## src/rtl/btb_update_ctrl.sv

```systemverilog
// -----------------------------------------------------------------------------
// btb_update_ctrl
//
// Purpose:
//   Buffers resolved-branch updates in a small FIFO and writes them into the
//   branch target buffer one at a time. Each update is first searched in the
//   BTB (SEARCH), then written (WRITE) to the matching way, the lowest free
//   way, or the tree-pLRU victim. A flush aborts everything and clears every
//   BTB way, one way per cycle.
//
// Configuration:
//   BTB_UPD_COALESCE_EN - when defined, an update whose pc is already queued
//                         overwrites that entry's target instead of taking a
//                         new slot. Undefined by default.
//
// Ports:
//   clk, rst             - clock; asynchronous active-high reset
//   upd_valid/upd_ready  - update handshake; upd_pc/upd_target carried with it
//   hit_valid, hit_way   - fetch-side lookup hit, touches the pLRU
//   entry_valid          - current valid bit of each BTB way
//   srch_pc -> srch_hit, srch_way - combinational search of BTB storage
//   wr_en, wr_valid, wr_way, wr_pc, wr_target - BTB storage write port
//   flush                - invalidate all BTB ways
//   busy                 - FSM not IDLE
//   dbg_state            - current FSM state encoding
//
// Handshake: an update is accepted on a rising edge where upd_valid and
//   upd_ready are both high. upd_ready depends on registered state only.
// -----------------------------------------------------------------------------
module btb_update_ctrl #(
    parameter int BTB_DEPTH   = 4,
    parameter int QUEUE_DEPTH = 2
) (
    input  logic                         clk,
    input  logic                         rst,
    input  logic                         upd_valid,
    output logic                         upd_ready,
    input  logic [31:0]                  upd_pc,
    input  logic [31:0]                  upd_target,
    input  logic                         hit_valid,
    input  logic [$clog2(BTB_DEPTH)-1:0] hit_way,
    input  logic [BTB_DEPTH-1:0]         entry_valid,
    output logic [31:0]                  srch_pc,
    input  logic                         srch_hit,
    input  logic [$clog2(BTB_DEPTH)-1:0] srch_way,
    output logic                         wr_en,
    output logic                         wr_valid,
    output logic [$clog2(BTB_DEPTH)-1:0] wr_way,
    output logic [31:0]                  wr_pc,
    output logic [31:0]                  wr_target,
    input  logic                         flush,
    output logic                         busy,
    output logic [1:0]                   dbg_state
);

    localparam int WW = $clog2(BTB_DEPTH);
    localparam int PW = (QUEUE_DEPTH > 1) ? $clog2(QUEUE_DEPTH) : 1;
    localparam int CW = $clog2(QUEUE_DEPTH + 1);

    typedef enum logic [1:0] {
        IDLE   = 2'd0,
        SEARCH = 2'd1,
        WRITE  = 2'd2,
        FLUSH  = 2'd3
    } state_t;

    state_t state, state_n;
    logic [WW-1:0] fcnt, fcnt_n;

    // Pending-update FIFO
    logic [31:0]   q_pc  [QUEUE_DEPTH];
    logic [31:0]   q_tgt [QUEUE_DEPTH];
    logic [PW-1:0] rd_ptr, wr_ptr;
    logic [CW-1:0] count;
    logic          full, empty;
    logic          enq_fire, alloc, deq;

    // Search result captured at the end of SEARCH
    logic          srch_hit_q;
    logic [WW-1:0] srch_way_q;

    // Tree pLRU, heap order: node n has children 2n+1 (lower) and 2n+2 (upper)
    logic [BTB_DEPTH-2:0] plru, plru_n;
    logic [WW-1:0]        victim_way, free_way, sel_way;
    logic                 free_found;

    function automatic logic [PW-1:0] ptr_inc(input logic [PW-1:0] p);
        if (p == PW'(QUEUE_DEPTH - 1)) return '0;
        return p + 1'b1;
    endfunction

    // Point every node on w's path away from w.
    function automatic logic [BTB_DEPTH-2:0] plru_touch(input logic [BTB_DEPTH-2:0] t,
                                                        input logic [WW-1:0] w);
        logic [BTB_DEPTH-2:0] r;
        int node;
        r    = t;
        node = 0;
        for (int l = 0; l < WW; l++) begin
            r[node] = ~w[WW-1-l];
            node    = 2 * node + 1 + int'(w[WW-1-l]);
        end
        return r;
    endfunction

    // Follow the node bits from the root to the LRU leaf.
    function automatic logic [WW-1:0] plru_victim(input logic [BTB_DEPTH-2:0] t);
        logic [WW-1:0] v;
        logic b;
        int node;
        v    = '0;
        node = 0;
        for (int l = 0; l < WW; l++) begin
            b         = t[node];
            v[WW-1-l] = b;
            node      = 2 * node + 1 + int'(b);
        end
        return v;
    endfunction

    assign full      = (count == CW'(QUEUE_DEPTH));
    assign empty     = (count == '0);
    assign upd_ready = !full && (state != FLUSH);
    assign enq_fire  = upd_valid && upd_ready;
    // A flush in the WRITE cycle aborts the write, so nothing is dequeued.
    assign deq       = (state == WRITE) && !flush;
    assign busy      = (state != IDLE);
    assign dbg_state = state;

`ifdef BTB_UPD_COALESCE_EN
    logic [QUEUE_DEPTH-1:0] q_occ;
    logic                   co_hit;
    logic [PW-1:0]          co_idx;

    // The head being written this cycle cannot absorb a new target; the
    // update then allocates a fresh slot instead.
    always_comb begin
        co_hit = 1'b0;
        co_idx = '0;
        for (int i = 0; i < QUEUE_DEPTH; i++) begin
            if (enq_fire && !co_hit && q_occ[i] && (q_pc[i] == upd_pc) &&
                !(deq && (PW'(i) == rd_ptr))) begin
                co_hit = 1'b1;
                co_idx = PW'(i);
            end
        end
    end

    always_ff @(posedge clk or posedge rst) begin
        if (rst) begin
            q_occ <= '0;
        end else if (flush) begin
            q_occ <= '0;
        end else begin
            if (alloc) q_occ[wr_ptr] <= 1'b1;
            if (deq)   q_occ[rd_ptr] <= 1'b0;
        end
    end

    assign alloc = enq_fire && !co_hit;

    always_ff @(posedge clk) begin
        if (alloc) begin
            q_pc[wr_ptr]  <= upd_pc;
            q_tgt[wr_ptr] <= upd_target;
        end
        if (co_hit) q_tgt[co_idx] <= upd_target;
    end
`else
    assign alloc = enq_fire;

    always_ff @(posedge clk) begin
        if (alloc) begin
            q_pc[wr_ptr]  <= upd_pc;
            q_tgt[wr_ptr] <= upd_target;
        end
    end
`endif

    always_ff @(posedge clk or posedge rst) begin
        if (rst) begin
            rd_ptr <= '0;
            wr_ptr <= '0;
            count  <= '0;
        end else if (flush) begin
            rd_ptr <= '0;
            wr_ptr <= '0;
            count  <= '0;
        end else begin
            if (alloc) wr_ptr <= ptr_inc(wr_ptr);
            if (deq)   rd_ptr <= ptr_inc(rd_ptr);
            count <= count + CW'(alloc) - CW'(deq);
        end
    end

    // Way selection: search hit, then lowest free way, then pLRU victim
    always_comb begin
        free_found = 1'b0;
        free_way   = '0;
        for (int i = BTB_DEPTH - 1; i >= 0; i--) begin
            if (!entry_valid[i]) begin
                free_found = 1'b1;
                free_way   = WW'(i);
            end
        end
    end

    assign victim_way = plru_victim(plru);

    always_comb begin
        if (srch_hit_q)      sel_way = srch_way_q;
        else if (free_found) sel_way = free_way;
        else                 sel_way = victim_way;
    end

    // The write touch is applied after the lookup touch so it wins on shared nodes.
    always_comb begin
        plru_n = plru;
        if (hit_valid && (state != FLUSH)) plru_n = plru_touch(plru_n, hit_way);
        if (deq)                           plru_n = plru_touch(plru_n, sel_way);
    end

    always_ff @(posedge clk or posedge rst) begin
        if (rst)        plru <= '0;
        else if (flush) plru <= '0;
        else            plru <= plru_n;
    end

    always_ff @(posedge clk or posedge rst) begin
        if (rst) begin
            srch_hit_q <= 1'b0;
            srch_way_q <= '0;
        end else if (state == SEARCH) begin
            srch_hit_q <= srch_hit;
            srch_way_q <= srch_way;
        end
    end

    // FSM
    always_ff @(posedge clk or posedge rst) begin
        if (rst) begin
            state <= IDLE;
            fcnt  <= '0;
        end else begin
            state <= state_n;
            fcnt  <= fcnt_n;
        end
    end

    always_comb begin
        state_n = state;
        fcnt_n  = fcnt;
        case (state)
            IDLE:   if (!empty) state_n = SEARCH;
            SEARCH: state_n = WRITE;
            WRITE:  state_n = IDLE;
            FLUSH: begin
                if (fcnt == WW'(BTB_DEPTH - 1)) begin
                    state_n = IDLE;
                    fcnt_n  = '0;
                end else begin
                    fcnt_n = fcnt + 1'b1;
                end
            end
            default: state_n = IDLE;
        endcase
        if (flush) begin
            state_n = FLUSH;
            fcnt_n  = '0;
        end
    end

    always_comb begin
        srch_pc   = '0;
        wr_en     = 1'b0;
        wr_valid  = 1'b0;
        wr_way    = '0;
        wr_pc     = '0;
        wr_target = '0;
        case (state)
            SEARCH: srch_pc = q_pc[rd_ptr];
            WRITE: begin
                if (!flush) begin
                    wr_en     = 1'b1;
                    wr_valid  = 1'b1;
                    wr_way    = sel_way;
                    wr_pc     = q_pc[rd_ptr];
                    wr_target = q_tgt[rd_ptr];
                end
            end
            FLUSH: begin
                wr_en  = 1'b1;
                wr_way = fcnt;
            end
            default: ;
        endcase
    end

endmodule

```

## config.mk

```make
export PLATFORM = ihp-sg13g2
export DESIGN_NAME = btb_update_ctrl
export DESIGN_NICKNAME = d
export VERILOG_FILES = /design/src/rtl/btb_update_ctrl.sv
export SDC_FILE = /design/constraint.sdc
export NUM_CORES = 1
export LEC_CHECK = 0
export ABC_CLOCK_PERIOD_IN_PS = 950
export BUFFER_PORTS_ARGS = -buffer_cell sg13g2_buf_2
export CORE_ASPECT_RATIO = 2
export CORE_UTILIZATION = 49
export DETAILED_ROUTE_END_ITERATION = 12
export PLACE_DENSITY = 0.78
export SYNTH_ARGS = -nofsm -noshare
export SYNTH_HDL_FRONTEND = slang
export SYNTH_SLANG_ARGS = --single-unit
```

## constraint.sdc

```tcl
create_clock -name clk -period 0.95 [get_ports clk]
set_input_delay 0 -clock clk [delete_from_list [all_inputs] [get_ports clk]]
set_output_delay 0 -clock clk [all_outputs]
set_load 0.02 [all_outputs]
```

==> impl_metrics.env, run 1 <==
export IMPL_power_density_nw_per_um2=1404
export IMPL_p_leak_nw=561.5
export IMPL_finalHoldViolCount=0
export IMPL_power_clock_fraction_pct=25.0
export IMPL_clkSlewWorstSetupHoldPaths_ns=0.03
export IMPL_postSynthCellCount=579
export IMPL_outcome="finished, violations left"
export IMPL_finClkSkew_ns=0.01297
export IMPL_clock_latency_on_the_worst_skew_pair_ns=0.37
export IMPL_share_comb_of_total_power_pct=32.6
export IMPL_clock_sinks=142
export IMPL_drt_iter0_markers=382
export IMPL_fanout_violations=1
export IMPL_violated_checks="fanout limit, setup timing"
export IMPL_drt_vias_per_instance=5.806
export IMPL_numPortBuffers=181
export IMPL_ir_drop_v=0.02017
export IMPL_clock_root_buffer="sg13g2_buf_8"
export IMPL_ys_ff_latch=142
export IMPL_antenna_found_initial=0
export IMPL_synth_area_per_cell_sq_um=21.82
export IMPL_synth_top_area_share_pct=55.05
export IMPL_worst_setup_path_start_kind="register"
export IMPL_timing_final_setup_violations=233
export IMPL_power_report_internal_total_mw=22.24
export IMPL_timing_fmax_mhz=773.0
export IMPL_slew_viol_final=0
export IMPL_vias=6305
export IMPL_antenna_left=0
export IMPL_grt_start_max_net_pins=17
export IMPL_clockBufferDepth=3
export IMPL_syn_area_sq_um=12640
export IMPL_taps=0
export IMPL_min_period_ns=1.294
export IMPL_cts_tree="done"
export IMPL_floorplan_rows=59
export IMPL_final_period_utilization_pct=136.2
export IMPL_drc=0
export IMPL_share_of_cells_above_drive_strength_1_pct=34.35
export IMPL_die_height_microns=262.1
export IMPL_grt_setup_unrepaired="yes"
export IMPL_synth_flop_cell="sg13g2_dfrbpq_1"
export IMPL_routed_wire_length_per_instance_microns=33.00
export IMPL_placer_congestion_estimate=0.5515
export IMPL_drtPass1Iterations=4
export IMPL_seq_power_share_pct=42.4
export IMPL_grt_remaining_overflow=0
export IMPL_timing_max_cap_violations=0
export IMPL_fin_worst_hold_slack_ns=0.06022
export IMPL_timing_slew_headroom_pct=91.95
export IMPL_post_route_worst_setup_slack_ns=-0.3436
export IMPL_grt_first_pass_wirelength_microns=47750
export IMPL_syn_to_final_growth_pct=65.82
export IMPL_layout_commonest_cell="sg13g2_mux2_1"
export IMPL_track_usage_pct=11.12
export IMPL_power_switching_share_pct=24.38
export IMPL_design_die_area_sq_um=38930
export IMPL_grt_pass1_vias=6203
export IMPL_netSwitchingPower_mw=7.169
export IMPL_critical_path_required_ns=0.95
export IMPL_tightest_slew_ns=0.2019
export IMPL_critPathMaxFanout=5
export IMPL_routed_wl_microns=35830
export IMPL_ys_types=30
export IMPL_worstSetupPathType="reg2out"
export IMPL_cts_bufs_inserted=49
export IMPL_ctsHtreeMaxLevel=5
export IMPL_fillCellCount=705
export IMPL_synth_top_cells_by_area="sg13g2_dfrbpq_1, sg13g2_mux2_1, sg13g2_and2_1"
export IMPL_timing_critical_path_arrival_ns=1.29
export IMPL_power_total_mw=29.41
export IMPL_min_delay_path_class="in2reg"
export IMPL_fin_tns_setup_ns=-54.34
export IMPL_i_o_pin_cnt=182
export IMPL_cp_end_kind="primary output"
export IMPL_insertedDiodeCount=0
export IMPL_floorplan_initialDensity_pct=50.01
export IMPL_synth_warnings=1
export IMPL_core_sq_um=25260
export IMPL_synth_seq_area_share_pct=55.05
export IMPL_die_x_microns=148.6
export IMPL_most_common_layout_cells="sg13g2_mux2_1, sg13g2_dfrbpq_1, sg13g2_buf_2"
export IMPL_detailedPlacementHpwl_microns=20110
export IMPL_post_synth_top_area_cell="sg13g2_dfrbpq_1"
export IMPL_layout_nets=1152
-- power groups by stage --
stage | combinational [mW] | clock (mW) | sequential (mW)
floorplan | 5.03 | 0 | 12.0
global placement | 6.71 | 0 | 12.3
detailed placement | 6.81 | 0 | 12.3
CTS | 8.33 | 7.27 | 12.3
global route | 10.1 | 7.67 | 12.6
finish | 9.58 | 7.35 | 12.5
-- final cells by class --
class / instances / area, sq um / share of cell area [%]
tie: 128 / 929.0 / 4.434
clock buffer: 49 / 1504 / 7.179
clock inverter: 14 / 76.20 / 0.3637
multi-input combinational: 389 / 5198 / 24.81
sequential: 142 / 6964 / 33.24
timing repair buffer: 358 / 6220 / 29.68
inverter: 6 / 61.69 / 0.2944
-- worst paths after layout --
kind,from,end,slack [ns],depth (start not counted)
max in group asynchronous,rst,fcnt[0],0.37,4
hold / removal,hit_way[1],plru[2],0.06,5
setup reg to reg,dbg_state[1],q_pc[1][17],-0.26,9
hold reg to reg,q_tgt[0][24],q_tgt[0][24],0.32,1
min in group asynchronous,rst,rd_ptr,0.39,3
setup / recovery,dbg_state[1],wr_pc[10],-0.34,8
-- sequential cells by signal (all words and copies together) (netlist names) --
| name | flops |
|---|---|
| q_tgt | 64 |
| srch_way_q | 2 |
| dbg_state | 2 |
| plru | 3 |
| fcnt | 2 |
| rd_ptr | 1 |
| q_pc | 64 |
| srch_hit_q | 1 |
| wr_ptr | 1 |
| count | 2 |
-- per-stage QoR --
step | setup WS [ns] | area [sq um] | std cells | utilization, %
3_5_place_dp | -0.04254 | 15850 | 928 | 62.75
3_3_place_gp | -0.02412 | 15850 | 928 | 62.75
6_report | -0.3436 | 20950 | 1086 | 82.94
4_1_cts | -0.3222 | 20050 | 1085 | 79.35
5_1_grt | -0.4453 | 20950 | 1086 | 82.94
2_1_floorplan | -0.1185 | 13880 | 706 | -
-- synth_stat cells (2+ instances only) --
| library cell | count |
|---|---|
| sg13g2_mux2_1 | 165 |
| sg13g2_dfrbpq_1 | 142 |
| sg13g2_and2_1 | 66 |
| sg13g2_a21oi_1 | 40 |
| sg13g2_nor2_1 | 40 |
| sg13g2_nor2b_1 | 37 |
| sg13g2_buf_1 | 19 |
| sg13g2_buf_4 | 10 |
| sg13g2_nand2_1 | 7 |
| sg13g2_buf_16 | 6 |
| sg13g2_nand3_1 | 6 |
| sg13g2_buf_2 | 5 |
| sg13g2_inv_1 | 5 |
| sg13g2_xnor2_1 | 4 |
| sg13g2_nand2b_1 | 3 |
| sg13g2_o21ai_1 | 3 |
| sg13g2_or2_1 | 3 |
| sg13g2_or3_1 | 3 |
| sg13g2_a21o_1 | 2 |
| sg13g2_a22oi_1 | 2 |
| sg13g2_nand3b_1 | 2 |
-- repair_timing --
action,4_1_cts,5_1_grt
resized for setup,111,84
hold buffers,72,0
pin swaps,20,8
setup buffers,23,10
setup endpoints to repair,226,242
endpoints found under the hold margin,144,0
-- critical path, stage by stage, from the launching register on --
cell	delay, ns
sg13g2_dfrbpq_2	0.19
sg13g2_nor2b_2	0.13
sg13g2_nand2b_2	0.09
sg13g2_buf_8	0.11
sg13g2_inv_16	0.04
sg13g2_buf_1	0.09
sg13g2_buf_8	0.09
sg13g2_and2_1	0.10
sg13g2_buf_8	0.08
-- layer usage --
metal	up-vias	GRT usage, %	wire (microns)
Metal1	2971	-	-
Metal2	3086	31.58	21160
Metal3	248	14.41	13000
Metal4	0	0.2520	1669
Metal5	-	0	0
-- logic make-up after synthesis --
family / count (synthesis) / share of synthesized area, %
xor gates and xnor gates: 5 / 0.5744
other: 1 / 0.05744
DFF: 142 / 55.05
buffers and inverters: 47 / 5.241
AOI/OAI and AO/OA: 48 / 3.575
and+or+nand+nor: 171 / 11.80
muxes: 165 / 23.69
(Power assumes the default switching activity.)
==> run 2, diff against run 1 <==
--- a/config.mk
+++ b/config.mk
@@ -10,6 +10,7 @@
 export CORE_ASPECT_RATIO = 2
 export CORE_UTILIZATION = 49
 export DETAILED_ROUTE_END_ITERATION = 12
+export MAX_ROUTING_LAYER = Metal4
 export PLACE_DENSITY = 0.78
 export SYNTH_ARGS = -nofsm -noshare
 export SYNTH_HDL_FRONTEND = slang
==> constraint.sdc (replaced) <==
create_clock -name clk -period 0.95 [get_ports clk]
set_input_delay 0 -clock clk [delete_from_list [all_inputs] [get_ports clk]]
set_output_delay 0 -clock clk [all_outputs]
set_load 0.005 [all_outputs]
==> run 2 against run 1 <==
Against the previous run:
- the run still ends with fanout limit, setup timing unresolved
- wire length is 10% lower
- global-route usage is 2.6 points higher
- sequential share of layout area is 0.94 points higher
- register-to-register slack better by 0.04 ns
- power is 3.8% lower
- utilization is 2.3 points lower
- critical endpoint is now wr_way[1]
- highest routed layer unchanged
==> impl_metrics.env, run 2 (synthesis gave the netlist of run 1 again) <==
export IMPL_seq_area_sq_um=6962
export IMPL_routed_wire_length_per_instance_microns=29.40
export IMPL_grt_remaining_overflow=0
export IMPL_fanout_violations=1
export IMPL_power_density_nw_per_um2=1388
export IMPL_place_area_sq_um=15760
export IMPL_fillCellCount=793
export IMPL_placed_cells_incl_taps=932
export IMPL_final_period_utilization_pct=149.4
export IMPL_fin_area_sq_um=20370
export IMPL_routed_wl_microns=32130
export IMPL_drtPass1Iterations=5
export IMPL_power_total_mw=28.28
export IMPL_layout_commonest_cell="sg13g2_buf_2"
export IMPL_syn_to_final_growth_pct=61.20
export IMPL_tightest_slew_ns=0.2401
export IMPL_floorplan_rows=59
export IMPL_ctsHtreeMaxLevel=5
export IMPL_detailedPlacementHpwl_microns=19100
export IMPL_clock_latency_on_the_worst_skew_pair_ns=0.36
export IMPL_p_leak_nw=562.1
export IMPL_finalNonFillerCells=1093
export IMPL_hold_path_startpoint="hit_way[1]"
export IMPL_launching_element_of_the_worst_setup_path="plru[0]"
export IMPL_timing_slew_headroom_pct=90.43
export IMPL_share_of_cells_above_drive_strength_1_pct=31.56
export IMPL_drc=0
export IMPL_finalHoldViolCount=0
export IMPL_cts_bufs_inserted=49
export IMPL_grt_pass1_vias=6077
export IMPL_min_delay_path_class="in2reg"
export IMPL_timing_critical_path_arrival_ns=1.42
export IMPL_dp_slack_ns=-0.1303
export IMPL_numPortBuffers=181
export IMPL_cp_end_kind="primary output"
export IMPL_violated_checks="fanout limit, setup timing"
export IMPL_timing_final_setup_violations=237
export IMPL_fin_tns_setup_ns=-44.44
export IMPL_worst_setup_path_start_kind="register"
export IMPL_critical_path_required_ns=0.95
export IMPL_die_height_microns=262.1
export IMPL_grt_setup_unrepaired="yes"
export IMPL_drt_iter0_markers=325
export IMPL_die_x_microns=148.6
export IMPL_fin_worst_hold_slack_ns=0.06681
export IMPL_min_period_ns=1.419
export IMPL_r2r_start="plru[0]"
export IMPL_clock_root_buffer="sg13g2_buf_8"
export IMPL_antenna_left=0
export IMPL_core_sq_um=25260
export IMPL_most_common_layout_cells="sg13g2_buf_2, sg13g2_mux2_1, sg13g2_dfrbpq_1"
export IMPL_floorplan_initialDensity_pct=50.01
export IMPL_grt_start_max_net_pins=17
export IMPL_antenna_found_initial=0
export IMPL_outcome="finished, violations left"
export IMPL_timing_fmax_mhz=704.6
export IMPL_design_die_area_sq_um=38930
export IMPL_critPathMaxFanout=4
export IMPL_grt_first_pass_wirelength_microns=43980
export IMPL_finClkSkew_ns=0.006359
export IMPL_timing_max_cap_violations=0
export IMPL_ir_drop_v=0.02335
export IMPL_slew_viol_final=0
export IMPL_post_route_worst_setup_slack_ns=-0.4693
export IMPL_vias=6046
export IMPL_clockBufferDepth=3
export IMPL_biggestRegsByFlops="q_pc: 64 flops, q_tgt: 64 flops, plru: 3 flops"
export IMPL_taps=0
export IMPL_placer_congestion_estimate=0.6942
export IMPL_clock_sinks=142
export IMPL_insertedDiodeCount=0
export IMPL_layout_nets=1159
export IMPL_cts_tree="done"
export IMPL_clkSlewWorstSetupHoldPaths_ns=0.03
export IMPL_drt_vias_per_instance=5.532
export IMPL_i_o_pin_cnt=182
export IMPL_worstSetupPathType="reg2out"
export IMPL_layout_core_utilization_pct=80.62
export IMPL_track_usage_pct=13.69
export IMPL_multi_input_combinational_cell_area_sq_um=5111
-- run 2: cell count changes in the layout (fill, tap and decap cells not counted), moves of 3 or more --
cell / before / now
sg13g2_buf_16: 47 / 56
sg13g2_and2_2: 16 / 1
sg13g2_buf_8: 126 / 66
sg13g2_and2_1: 50 / 65
sg13g2_buf_2: 132 / 186
sg13g2_nor2_1: 9 / 21
sg13g2_nor2_2: 31 / 19
sg13g2_buf_1: 26 / 29
-- run 2: power breakdown --
part | switching, mW | internal, mW
logic | 3.19 | 5.46
clock network | 2.25 | 5.03
registers | 0.902 | 11.5
-- run 2: metal layers --
| metal | global-route usage, % | wire, microns | vias to the layer above |
|---|---|---|---|
| Metal1 | - | - | 2986 |
| Metal2 | 27.06 | 18540 | 2859 |
| Metal3 | 13.84 | 12130 | 201 |
| Metal4 | 0.1489 | 1467 | 0 |
| Metal5 | - | 0 | - |
-- run 2: final cells by class --
| type | count | share of cell area [%] |
|---|---|---|
| timing repair buffer | 365 | 28.18 |
| sequential | 142 | 34.18 |
| inverter | 6 | 0.2227 |
| clock inverter | 14 | 0.3741 |
| tie | 128 | 4.561 |
| multi-input combinational | 389 | 25.09 |
| clock buffer | 49 | 7.385 |
-- run 2: final timing paths --
check,to,slack [ns],cells after the start
hold reg to reg,q_pc[1][28],0.31,1
setup / recovery,wr_way[1],-0.47,7
max in group asynchronous,fcnt[0],0.31,4
min in group asynchronous,srch_way_q[0],0.44,3
setup reg to reg,plru[2],-0.22,6
hold / removal,plru[1],0.07,4
-- run 2: what timing repair did --
item / in CTS / in global routing
setup endpoints to repair: 223 / 237
hold endpoints to repair: 140 / 1
hold buffers: 72 / 1
setup buffers: 10 / 19
resized for setup: 57 / 99
pin swaps: 23 / 5
-- run 2: critical path, stage by stage, from the launching register on --
cell	delay (ns)
sg13g2_dfrbpq_1	0.22
sg13g2_nand3b_1	0.12
sg13g2_nand4_1	0.18
sg13g2_buf_1	0.17
sg13g2_a21oi_2	0.10
sg13g2_buf_1	0.09
sg13g2_a21o_1	0.08
sg13g2_buf_2	0.08
